**src/rtl/dvi_pkg.sv**
```systemverilog
// Shared DVI pipeline definitions: default 640x480@60 timing, position widths
// and the sync/DE status bundle that travels alongside pixel data.
package dvi_pkg;

    localparam int H_ACTIVE = 640;
    localparam int H_FP     = 16;
    localparam int H_SYNC   = 96;
    localparam int H_BP     = 48;
    localparam int V_ACTIVE = 480;
    localparam int V_FP     = 10;
    localparam int V_SYNC   = 2;
    localparam int V_BP     = 33;

    localparam int H_TOTAL = H_ACTIVE + H_FP + H_SYNC + H_BP;
    localparam int V_TOTAL = V_ACTIVE + V_FP + V_SYNC + V_BP;

    localparam int X_POS_W = 10;
    localparam int Y_POS_W = 10;

    // Output latency of the image generator; sync must be delayed to match it.
    localparam int GEN_PIPE_DLY = 2;

    typedef struct packed {
        logic hsync;
        logic vsync;
        logic de;
        logic sof;
    } sync_t;

endpackage

```
**src/rtl/sync_delay.sv**
```systemverilog
// Fixed-depth shift register for aligning side-band strobes with a pipelined
// data path; every stage resets to RESET_VAL so outputs are idle during reset.
module sync_delay #(
    parameter int                 DEPTH     = 2,
    parameter int                 WIDTH     = 4,
    parameter logic [WIDTH-1:0]   RESET_VAL = '0
) (
    input  logic             clk_i,
    input  logic             rst_ni,
    input  logic [WIDTH-1:0] d_i,
    output logic [WIDTH-1:0] q_o
);

    logic [WIDTH-1:0] stage_q [DEPTH];

    // NOTE: every stage is reset, not just the last, otherwise stale status
    // from before reset would walk out of the line after release.
    always_ff @(posedge clk_i or negedge rst_ni) begin
        if (!rst_ni) begin
            for (int i = 0; i < DEPTH; i++) begin
                stage_q[i] <= RESET_VAL;
            end
        end else begin
            stage_q[0] <= d_i;
            for (int i = 1; i < DEPTH; i++) begin
                stage_q[i] <= stage_q[i-1];
            end
        end
    end

    assign q_o = stage_q[DEPTH-1];

endmodule

```
**src/rtl/video_timing_gen.sv**
```systemverilog
// Free-running raster scanner: registered x/y position for the image generator
// plus hsync/vsync/DE/SOF strobes delayed to line up with its colour output.
module video_timing_gen
    import dvi_pkg::*;
#(
    parameter int H_ACTIVE = dvi_pkg::H_ACTIVE,
    parameter int H_FP     = dvi_pkg::H_FP,
    parameter int H_SYNC   = dvi_pkg::H_SYNC,
    parameter int H_BP     = dvi_pkg::H_BP,
    parameter int V_ACTIVE = dvi_pkg::V_ACTIVE,
    parameter int V_FP     = dvi_pkg::V_FP,
    parameter int V_SYNC   = dvi_pkg::V_SYNC,
    parameter int V_BP     = dvi_pkg::V_BP,
    parameter bit H_POL    = 1'b0,
    parameter bit V_POL    = 1'b0,
    parameter int PIPE_DLY = dvi_pkg::GEN_PIPE_DLY,
    parameter int X_POS_W  = dvi_pkg::X_POS_W,
    parameter int Y_POS_W  = dvi_pkg::Y_POS_W
) (
    input  logic               clk_i,
    input  logic               rst_ni,
    output logic [X_POS_W-1:0] x_o,
    output logic [Y_POS_W-1:0] y_o,
    output logic               hsync_o,
    output logic               vsync_o,
    output logic               de_o,
    output logic               sof_o
);

    localparam int LH_TOTAL = H_ACTIVE + H_FP + H_SYNC + H_BP;
    localparam int LV_TOTAL = V_ACTIVE + V_FP + V_SYNC + V_BP;

    if ((64'd1 << X_POS_W) < 64'(LH_TOTAL)) begin : g_x_width_check
        $error("X_POS_W is too narrow to hold H_TOTAL-1");
    end
    if ((64'd1 << Y_POS_W) < 64'(LV_TOTAL)) begin : g_y_width_check
        $error("Y_POS_W is too narrow to hold V_TOTAL-1");
    end
    if (PIPE_DLY < 1 || PIPE_DLY > 8) begin : g_dly_check
        $error("PIPE_DLY must be in 1..8");
    end

    localparam logic [X_POS_W-1:0] X_LAST     = X_POS_W'(LH_TOTAL - 1);
    localparam logic [X_POS_W-1:0] X_DE_END   = X_POS_W'(H_ACTIVE);
    localparam logic [X_POS_W-1:0] X_HS_START = X_POS_W'(H_ACTIVE + H_FP);
    localparam logic [X_POS_W-1:0] X_HS_END   = X_POS_W'(H_ACTIVE + H_FP + H_SYNC);
    localparam logic [Y_POS_W-1:0] Y_LAST     = Y_POS_W'(LV_TOTAL - 1);
    localparam logic [Y_POS_W-1:0] Y_DE_END   = Y_POS_W'(V_ACTIVE);
    localparam logic [Y_POS_W-1:0] Y_VS_START = Y_POS_W'(V_ACTIVE + V_FP);
    localparam logic [Y_POS_W-1:0] Y_VS_END   = Y_POS_W'(V_ACTIVE + V_FP + V_SYNC);

    localparam sync_t SYNC_IDLE = '{hsync: ~H_POL, vsync: ~V_POL, de: 1'b0, sof: 1'b0};

    logic [X_POS_W-1:0] x_q, x_d;
    logic [Y_POS_W-1:0] y_q, y_d;

    // NOTE: next-state logic assigns defaults first so no path leaves a
    // variable unassigned, which would infer a latch.
    always_comb begin
        x_d = x_q + 1'b1;
        y_d = y_q;
        if (x_q == X_LAST) begin
            x_d = '0;
            y_d = (y_q == Y_LAST) ? '0 : y_q + 1'b1;
        end
    end

    // NOTE: state registers use non-blocking assignment so every flop samples
    // pre-edge values regardless of statement order.
    always_ff @(posedge clk_i or negedge rst_ni) begin
        if (!rst_ni) begin
            x_q <= '0;
            y_q <= '0;
        end else begin
            x_q <= x_d;
            y_q <= y_d;
        end
    end

    logic  hs_act;
    logic  vs_act;
    sync_t status;
    sync_t status_dly;

    // vsync decodes on y only, so it switches at the start of a line.
    always_comb begin
        hs_act        = (x_q >= X_HS_START) && (x_q < X_HS_END);
        vs_act        = (y_q >= Y_VS_START) && (y_q < Y_VS_END);
        status.hsync  = hs_act ? H_POL : ~H_POL;
        status.vsync  = vs_act ? V_POL : ~V_POL;
        status.de     = (x_q < X_DE_END) && (y_q < Y_DE_END);
        status.sof    = (x_q == '0) && (y_q == '0);
    end

    sync_delay #(
        .DEPTH     (PIPE_DLY),
        .WIDTH     ($bits(sync_t)),
        .RESET_VAL (SYNC_IDLE)
    ) u_sync_delay (
        .clk_i  (clk_i),
        .rst_ni (rst_ni),
        .d_i    (status),
        .q_o    (status_dly)
    );

    assign x_o     = x_q;
    assign y_o     = y_q;
    assign hsync_o = status_dly.hsync;
    assign vsync_o = status_dly.vsync;
    assign de_o    = status_dly.de;
    assign sof_o   = status_dly.sof;

endmodule

```
**config.mk**
```make
export PLATFORM = ihp-sg13g2
export DESIGN_NAME = video_timing_gen
export DESIGN_NICKNAME = d
export VERILOG_FILES = /design/src/rtl/dvi_pkg.sv /design/src/rtl/sync_delay.sv /design/src/rtl/video_timing_gen.sv
export SDC_FILE = /design/constraint.sdc
export NUM_CORES = 1
export LEC_CHECK = 0
export BUFFER_PORTS_ARGS = -buffer_cell sg13g2_buf_2
export CAP_MARGIN = 20
export CELL_PAD_IN_SITES_DETAIL_PLACEMENT = 0
export CELL_PAD_IN_SITES_GLOBAL_PLACEMENT = 2
export CORE_MARGIN = 20
export CORE_UTILIZATION = 40
export CTS_CLUSTER_SIZE = 6
export DETAILED_ROUTE_END_ITERATION = 10
export GPL_TIMING_DRIVEN = 1
export PLACE_DENSITY_LB_ADDON = 0.05
export SLEW_MARGIN = 20
export SYNTH_ARGS = -nofsm -noshare
export SYNTH_HDL_FRONTEND = slang
export SYNTH_SLANG_ARGS = --single-unit
export TNS_END_PERCENT = 50
```
**constraint.sdc**
```tcl
create_clock -name clk_i -period 3.45 [get_ports clk_i]
set_input_delay 0.69 -clock clk_i [delete_from_list [all_inputs] [get_ports clk_i]]
set_output_delay 0.69 -clock clk_i [all_outputs]
set_load 0.01 [all_outputs]
```
==> summary.md, run 1 <==
| Metric | Value |
|---|---|
| Status | completed |
| Yosys reg bits | 28 |
| Final Worst Setup Slack | 2.03 ns |
| Worst endpoint required time | 2.76 ns |
| Pre-CTS setup slack | 2.07 ns |
| Die X | 116 µm |
| Drt drc | 0 |
| Setup bufs post-CTS | 0 |
| GR Util All Layers | 4.47% |
| Startpoint Class | flop |
| CP max stage delay | 0.26 ns |
| Ant diodes | 0 |
| Rows | 19 |
| Final Util | 48.7% |
| Antenna violations before repair | 0 |
| Yosys warning total | 1 |
| Sw power | 65.3 µW |
| Peak VDD IR | 1210 µV |
| Compound-Gate Fraction of Synth Area | 5.04% |
| I/O Buffers | 25 |
| Length of the first detailed-routing pass in iterations | 4 |
| Max-slew violations | 0 |
| Hold path depth | 0 |
| Worst R2R Setup Slack | 2.09 ns |
| Delay-heaviest family, CP | buffers and inverters |
| Nets | 161 |
| Static leakage | 0.186 µW |
| GPL Wtd Cong | 0.497 |
| Pin count of the biggest net entering global routing | 9 |
| Commonest non-fill, non-tap cell in the layout | dfrbpq_1 |
| Combinational family with the most area after synthesis | simple AND/OR/NAND/NOR gates |
| Max Freq | 0.705 GHz |
| Initial Util | 42.7% |
| Hold endpoint | u_sync_delay.q_o[0]$_DFF_PN0_ |
| Max-cap violations | 0 |
| RSZ-0062 raised after global routing | false |
| GR Overflow Total | 0 |
| Fin cells | 157 |
| Die height | 116 µm |
| WP depth | 2 |
| Cell Int Power | 484 µW |
| Mapped Area | 2340 µm² |
| Number of CTS-inserted buffers | 5 |
| Full die area | 13600 µm² |
| Vias per cell | 6.36 |
| Vias in the first global route | 1013 |
| Core Area | 5480 µm² |
| Worst skew pair latency | 0.19 ns |
| Combinational fraction of design power | 0.9% |
| Resize count post-CTS | 0 |
| Data arrival time of the critical path | 0.73 ns |
| Simple logic cell fraction of the synthesized area | 24.3% |
| Share of layout cells above drive strength 1 | 19.7% |
| Setup_tns | 0 ns |
| Area growth from synthesis to layout | 14.0% |
| Net Sw Frac | 11.9% |
| DP Cell Count | 152 |
| Critical Path End Type | output pin |
| Hold_sp | u_sync_delay.stage_q[4]$_DFF_PN0_ |
| R2R cell count | 4 |
| Antenna viol nets, final | 0 |
| Clock sink total | 28 |
| Seq pwr share | 78.2% |
| CP max FO | 7 |
| CTS clk-pin slew, worst paths | 0.05 ns |
| CP max-delay cell | dfrbpq_1 |
| Setup violators final | 0 |
| # H-tree levels | 2 |
| Post-synth cell types | 22 |
| Post-synthesis mux area share | 0% |
| Crit path from | x_o[8]$_DFF_PN0_ |
| Final WL | 4210 µm |
| IO Pins | 26 |
| Seq/Total Area, Yosys | 58.6% |
| Clock skew | 0.00542 ns |
| Clock Tree Root | buf_4 |
| First-pass GRT wire length | 6710 µm |
| Slew margin rel. | 85.8% |
| WS Path Type | reg2out |
| Syn_area_per_cell | 19.2 µm² |
| Tap Cells | 0 |
| XOR/XNOR Fraction of Synth Area | 8.68% |
| Worst r2r src | x_o[0]$_DFF_PN0_ |
| DR WL/cell | 26.8 µm |
| Pins over their fanout limit | 0 |
| 1st-iter DRT viols | 44 |
| Worst hold path class | reg2reg |
| Clk pwr share | 20.9% |
| Crit Reg-Reg Endpoint | y_o[7]$_DFFE_PN0P_ |
| HPWL Detailed | 3240 µm |
| CP bufs+invs | 2 |
| Post-synth net total | 124 |
| Cell count after synthesis | 122 |
| Slew @ Worst Pin | 0.356 ns |
| Vias after detailed routing | 999 |
| Commonest non-fill, non-tap cells in the layout | dfrbpq_1, buf_2, xnor2_1 |
| Final period util | 41.1% |
| Clk buf depth | 2 |
| Tmin final | 1.42 ns |
| Crit-path cells | buf_1, buf_2 |
| Hold-fix buffers, CTS | 0 |
| TritonCTS clock tree | built |
| Final hold vios | 0 |
| Power Density | 206 nW/µm² |
## layout make-up
class,instances,area (µm²)
multi-input cells,83,891
flip-flops and latches,28,1370
clock buffers,5,72.6
fillers,327,2810
repair buffers,35,299
inverters,6,32.7
## per-stage QoR
step	hold WS (ns)	total power, µW	area, µm²
global placement	0.184	440	2590
finish	0.197	549	2670
floorplan	0.184	435	2340
detailed placement	0.185	440	2590
global route	0.201	562	2670
CTS	0.199	554	2670
## power groups by stage
stage,sequential [µW],combinational (µW),clock (µW)
after detailed placement,435,5.29,0
after global routing,429,5.66,128
after CTS,429,5.25,120
after global placement,435,5.02,0
after floorplan,435,0.0112,0
final,429,5.22,115
## cells by family after synthesis
kind of cell,count (synthesis)
AO/OA/AOI/OAI,11
XOR/XNOR,14
buffers and inverters,11
flip-flops,28
AND/OR/NAND/NOR,58
## routing by layer
layer | GRT usage [%] | wire length (µm) | part of all wire, %
Metal4 | 0 | 62 | 1.5
Metal5 | 0 | 0 | 0
Metal2 | 11.4 | 2240 | 53
Metal3 | 7.04 | 1910 | 45
## registers in the layout (all words and copies together), names as in the netlist
signal and cells:
x_o 10, u_sync_delay.stage_q 4, y_o 10, u_sync_delay.q_o 4
## Yosys cell counts
library cell | instances | area, µm²
dfrbpq_1 | 28 | 1370
xnor2_1 | 13 | 189
and2_1 | 10 | 90.7
nand4_1 | 10 | 109
nand2_1 | 9 | 65.3
a21oi_1 | 6 | 54.4
inv_1 | 6 | 32.7
nor2_1 | 6 | 43.5
nor4_1 | 6 | 65.3
nand3_1 | 5 | 45.4
nor3_1 | 5 | 45.4
and4_1 | 4 | 58.1
buf_1 | 3 | 21.8
a21o_1 | 2 | 25.4
a221oi_1 | 2 | 29.0
and3_1 | 1 | 12.7
buf_2 | 1 | 9.07
buf_4 | 1 | 14.5
nor4_2 | 1 | 21.8
o21ai_1 | 1 | 9.07
or3_1 | 1 | 12.7
xor2_1 | 1 | 14.5
## worst max path at each step
stage,endpoint
after CTS,x_o[8]
after detailed placement,x_o[6]$_DFF_PN0_
final,x_o[8]
after global placement,x_o[5]$_DFF_PN0_
after floorplan,y_o[7]$_DFFE_PN0P_
after global routing,y_o[7]$_DFFE_PN0P_
Power figures use the tool's default switching activity.
==> run 2, diff against run 1 <==
--- a/config.mk
+++ b/config.mk
@@ -10,7 +10,7 @@
 export CELL_PAD_IN_SITES_DETAIL_PLACEMENT = 0
 export CELL_PAD_IN_SITES_GLOBAL_PLACEMENT = 2
 export CORE_MARGIN = 20
-export CORE_UTILIZATION = 40
+export CORE_UTILIZATION = 37
 export CTS_CLUSTER_SIZE = 6
 export DETAILED_ROUTE_END_ITERATION = 10
 export GPL_TIMING_DRIVEN = 1
==> constraint.sdc (replaced) <==
create_clock -name clk_i -period 1.4 [get_ports clk_i]
set_input_delay 0.28 -clock clk_i [delete_from_list [all_inputs] [get_ports clk_i]]
set_output_delay 0.28 -clock clk_i [all_outputs]
set_load 0.01 [all_outputs]
==> run 2 against run 1 <==
Register-to-register slack got worse by 2.0 ns. Sequential share of layout area did not move. Die area rose by 5.3%. Non-clock buffer count did not move. Clock power grew to 2.6 times the previous value. Critical endpoint is now y_o[7]$_DFFE_PN0P_.
==> summary.md, run 2 (synthesized netlist as in run 1, its figures left out) <==
| Metric | Value |
|---|---|
| Status | completed |
| FF+latch area | 1370 µm² |
| Power Density | 511 nW/µm² |
| CP bufs+invs | 0 |
| IO Pins | 26 |
| Crit Reg-Reg Endpoint | y_o[7]$_DFFE_PN0P_ |
| Drt drc | 0 |
| Worst endpoint required time | 1.48 ns |
| Critical Path End Type | flop |
| Vias in the first global route | 985 |
| Antenna viol nets, final | 0 |
| Most used cell, CP | nand4_1 |
| Slew @ Worst Pin | 0.371 ns |
| Peak VDD IR | 4630 µV |
| Seq pwr share | 77.5% |
| Resize count post-CTS | 0 |
| Sw power | 172 µW |
| CP max-delay cell | nor4_2 |
| GPL Wtd Cong | 0.498 |
| Final Worst Setup Slack | 0.129 ns |
| CP max FO | 7 |
| TritonCTS clock tree | built |
| Crit-path cells | nand4_1, nor4_2, nand4_1, xnor2_1 |
| Fill cells | 362 |
| Hold slack | 0.198 ns |
| Cell Int Power | 1190 µW |
| Worst R2R Setup Slack | 0.13 ns |
| RSZ-0062 raised after global routing | false |
| Slew margin rel. | 85.2% |
| CTS clk-pin slew, worst paths | 0.05 ns |
| Share of layout cells above drive strength 1 | 19.7% |
| HPWL Detailed | 3080 µm |
| Hold_sp | u_sync_delay.stage_q[7]$_DFF_PN1_ |
| Multi-input logic area | 891 µm² |
| Startpoint Class | flop |
| Clock skew | 0.00107 ns |
| Clk pwr share | 21.6% |
| Max-slew violations | 0 |
| Clock Tree Root | buf_4 |
| 1st-iter DRT viols | 64 |
| Max-cap violations | 0 |
| Fin cells | 157 |
| Hold endpoint | u_sync_delay.q_o[3]$_DFF_PN1_ |
| Initial Util | 39.1% |
| Pin count of the biggest net entering global routing | 9 |
| DP Cell Count | 152 |
| Worst r2r src | x_o[2]$_DFF_PN0_ |
| Length of the first detailed-routing pass in iterations | 4 |
| Data arrival time of the critical path | 1.35 ns |
| Final hold vios | 0 |
| Worst hold path class | reg2reg |
| Clk buf depth | 2 |
| Tap Cells | 0 |
| Number of CTS-inserted buffers | 5 |
| Antenna violations before repair | 0 |
| I/O Buffers | 25 |
| Delay-heaviest family, CP | simple AND/OR/NAND/NOR gates |
| Final WL | 4080 µm |
| Combinational fraction of design power | 0.9% |
| Setup violators final | 0 |
| Clock sink total | 28 |
| WS Path Type | reg2reg |
| Static leakage | 0.218 µW |
| Worst skew pair latency | 0.20 ns |
| Setup bufs post-CTS | 0 |
| Commonest non-fill, non-tap cells in the layout | dfrbpq_1, buf_2, xnor2_1 |
| Nets | 161 |
| Hold-fix buffers, CTS | 0 |
| Pre-CTS setup slack | 0.122 ns |
| Vias after detailed routing | 994 |
| Ant diodes | 0 |
| Core Area | 5990 µm² |
| Rows | 20 |
| CP max stage delay | 0.36 ns |
| Max Freq | 0.787 GHz |
| # H-tree levels | 2 |
| Tmin final | 1.27 ns |
| Final period util | 90.8% |
| Vias per cell | 6.33 |
| R2R cell count | 4 |
| Full die area | 14300 µm² |
| Area growth from synthesis to layout | 14.0% |
| Die X | 120 µm |
| Pins over their fanout limit | 0 |
| Setup_tns | 0 ns |
| First-pass GRT wire length | 6420 µm |
| GR Overflow Total | 0 |
| GR Util All Layers | 4.18% |
| Die height | 120 µm |
| Net Sw Frac | 12.6% |
| Commonest non-fill, non-tap cell in the layout | dfrbpq_1 |
| Hold path depth | 0 |
| DR WL/cell | 26.0 µm |
## run 2: stage by stage
| step | total power (µW) | util, % | cell area, µm² |
|---|---|---|---|
| 3_5_place_dp | 1080 | 43.3 | 2590 |
| 3_3_place_gp | 1080 | 43.3 | 2590 |
| 4_1_cts | 1370 | 44.5 | 2670 |
| 5_1_grt | 1410 | 44.5 | 2670 |
| 2_1_floorplan | 1070 | - | 2340 |
| 6_report | 1360 | 44.5 | 2670 |
## run 2: routing by layer
metal   GRT usage [%]  wire, µm  up-vias
Metal1              -         -      526
Metal2           10.6      2150      449
Metal3           6.60      1880       19
Metal4              0        48        0
Metal5              0         0        -
## run 2: worst max-delay path by stage
stage / startpoint / end / cells past startpoint
6_report: x_o[2]$_DFF_PN0_ / y_o[7]$_DFFE_PN0P_ / 4
5_1_grt: x_o[1]$_DFF_PN0_ / y_o[7]$_DFFE_PN0P_ / 4
4_1_cts: x_o[1]$_DFF_PN0_ / y_o[7]$_DFFE_PN0P_ / 4
3_5_place_dp: x_o[2]$_DFF_PN0_ / y_o[7]$_DFFE_PN0P_ / 4
3_3_place_gp: x_o[3]$_DFF_PN0_ / y_o[7]$_DFFE_PN0P_ / 4
2_1_floorplan: x_o[0]$_DFF_PN0_ / y_o[7]$_DFFE_PN0P_ / 4
## run 2: power groups by stage
stage | registers (µW) | logic (µW) | clock network (µW)
after floorplan | 1070 | 0.0112 | 0
after global placement | 1070 | 12.6 | 0
after detailed placement | 1070 | 12.8 | 0
after CTS | 1060 | 12.7 | 305
after global routing | 1050 | 13.7 | 337
final | 1060 | 12.3 | 294
## run 2: area by class of cell
cell class                 count  share of cell area (%)
timing repair buffer          35                    11.2
inverter                       6                    1.22
sequential                    28                    51.4
clock buffer                   5                    2.72
multi-input combinational     83                    33.4
==> run 3, diff against run 2 <==
--- a/config.mk
+++ b/config.mk
@@ -5,7 +5,7 @@
 export SDC_FILE = /design/constraint.sdc
 export NUM_CORES = 1
 export LEC_CHECK = 0
-export BUFFER_PORTS_ARGS = -buffer_cell sg13g2_buf_2
+export BUFFER_PORTS_ARGS = -buffer_cell sg13g2_buf_1
 export CAP_MARGIN = 20
 export CELL_PAD_IN_SITES_DETAIL_PLACEMENT = 0
 export CELL_PAD_IN_SITES_GLOBAL_PLACEMENT = 2
@@ -14,6 +14,7 @@
 export CTS_CLUSTER_SIZE = 6
 export DETAILED_ROUTE_END_ITERATION = 10
 export GPL_TIMING_DRIVEN = 1
+export HOLD_SLACK_MARGIN = 0.08
 export PLACE_DENSITY_LB_ADDON = 0.05
 export SLEW_MARGIN = 20
 export SYNTH_ARGS = -nofsm -noshare
==> constraint.sdc (replaced) <==
create_clock -name clk_i -period 1.4 [get_ports clk_i]
set_input_delay 0.07 -clock clk_i [delete_from_list [all_inputs] [get_ports clk_i]]
set_output_delay 0.07 -clock clk_i [all_outputs]
set_load 0.01 [all_outputs]
==> run 3 against run 2 <==
Highest routed layer unchanged. Routed wire length grew 2.0%. Global-route usage increased by 0.28 points. Critical path type unchanged. Setup slack improved by 0.058 ns. Largest cell class unchanged. Utilization is 0.36 points lower. Final area fell by 0.82%. Hold slack worse by 0.0091 ns. Via count shrank 2.6%. Clock skew up 0.0012 ns. Register-to-register slack better by 0.06 ns. Clock-buffer cell count did not move.
==> summary.md, run 3 (synthesized netlist as in run 1, its figures left out) <==
| Metric | Value |
|---|---|
| CP max FO | 7 |
| Final period util | 86.6% |
| R2R cell count | 5 |
| Area growth from synthesis to layout | 13.0% |
| WL Metal2 | 2200 µm |
| CTS clk-pin slew, worst paths | 0.05 ns |
| Die X | 120 µm |
| Metal3 wire len | 1910 µm |
| Vias per cell | 6.05 |
| Slew margin rel. | 88.1% |
| Fill cells | 373 |
| Max-slew violations | 0 |
| Resize count post-CTS | 0 |
| TritonCTS clock tree | built |
| 1st-iter DRT viols | 44 |
| First-pass GRT wire length | 6840 µm |
| Uppermost routed layer | Metal4 |
| Data arrival time of the critical path | 1.27 ns |
| Vias in the first global route | 1057 |
| Power Density | 512 nW/µm² |
| Length of the first detailed-routing pass in iterations | 4 |
| Slew @ Worst Pin | 0.297 ns |
| Clock skew | 0.00224 ns |
| Pre-CTS setup slack | 0.100 ns |
| DP Cell Count | 153 |
| Worst hold path class | in2async |
| Core Area | 5990 µm² |
| Vias after detailed routing | 968 |
| Setup bufs post-CTS | 0 |
| Final Worst Setup Slack | 0.187 ns |
| HPWL Detailed | 3250 µm |
| Worst endpoint required time | 1.45 ns |
| GPL Wtd Cong | 0.497 |
| Number of CTS-inserted buffers | 5 |
| Initial Util | 39.1% |
| RSZ-0062 raised after global routing | false |
| Clock sink total | 28 |
| Fin cells | 160 |
| Tmin final | 1.21 ns |
| GR Util All Layers | 4.46% |
| Startpoint Class | flop |
| I/O Buffers | 25 |
| Static leakage | 0.217 µW |
| Final WL | 4160 µm |
| Clock Tree Root | buf_4 |
| Max Freq | 0.824 GHz |
| Die height | 120 µm |
| WS Path Type | reg2reg |
| Pins over their fanout limit | 0 |
| Antenna viol nets, final | 0 |
| Setup violators final | 0 |
| Rows | 20 |
| # H-tree levels | 2 |
| Ant diodes | 0 |
| Antenna violations before repair | 0 |
| Nets | 164 |
| Share of layout cells above drive strength 1 | 4.38% |
| Max-cap violations | 0 |
| Commonest non-fill, non-tap cell in the layout | buf_1 |
| Final hold vios | 0 |
| Clk buf depth | 2 |
| DR WL Metal4 | 51 µm |
| Commonest non-fill, non-tap cells in the layout | buf_1, dfrbpq_1, xnor2_1 |
| IO Pins | 26 |
| Hold-fix buffers, CTS | 0 |
| Drt drc | 0 |
| Worst skew pair latency | 0.19 ns |
| Status | completed |
| Critical Path End Type | flop |
| DR WL/cell | 26.0 µm |
| Setup_tns | 0 ns |
| Pin count of the biggest net entering global routing | 9 |
| Full die area | 14300 µm² |
| Tap Cells | 0 |
| GR Overflow Total | 0 |
| Peak VDD IR | 2610 µV |
==> run 3: cell count changes in the layout (fill, tap and decap cells not counted), sizes merged <==
cell / change
buf: +3
==> run 3: path summary, 6_finish.rpt <==
check                                                  start                            end  slack [ns]
max                                         x_o[0]$_DFF_PN0_               x_o[9]$_DFF_PN0_        0.19
min                                                   rst_ni             y_o[7]$_DFFE_PN0P_        0.19
max reg2reg                                 x_o[0]$_DFF_PN0_               x_o[9]$_DFF_PN0_        0.19
min reg2reg                u_sync_delay.stage_q[6]$_DFF_PN1_  u_sync_delay.q_o[2]$_DFF_PN1_        0.20
max in group asynchronous                             rst_ni               x_o[8]$_DFF_PN0_        0.92
min in group clk_i         u_sync_delay.stage_q[6]$_DFF_PN1_  u_sync_delay.q_o[2]$_DFF_PN1_        0.20
==> run 3: power by group <==
group | switching (µW) | internal (µW) | total [µW]
Clock | 151 | 132 | 283
Combinational | 10.5 | 2.09 | 12.6
Sequential | 0 | 1060 | 1060
==> run 3: layer usage <==
metal	vias to the layer above	track usage [%]
Metal5	-	0
Metal4	0	0
Metal3	6	7.24
Metal2	424	11.1
Metal1	538	-
==> run 3: layout make-up <==
class                   instances  area [µm²]  share of cell area [%]
inverters                       6        32.7                    1.23
repair buffers                 38         278                    10.5
multi-input cells              83         891                    33.7
clock buffers                   5        72.6                    2.74
flip-flops and latches         28        1370                    51.9
==> run 3: through the flow <==
step	hold WS, ns	total power (µW)	instance area (µm²)	util, %
2_1_floorplan	0.167	1070	2340	-
3_3_place_gp	0.184	1080	2560	42.7
3_5_place_dp	0.184	1090	2560	42.7
4_1_cts	0.195	1370	2630	43.9
5_1_grt	0.200	1390	2650	44.2
6_report	0.189	1350	2650	44.2
==> run 3: critical path, cell delays in order, from the launching register on <==
cell and delay [ns]:
dfrbpq_1 0.19, buf_1 0.15, and4_1 0.25, and2_1 0.19, and4_1 0.20, a221oi_1 0.10
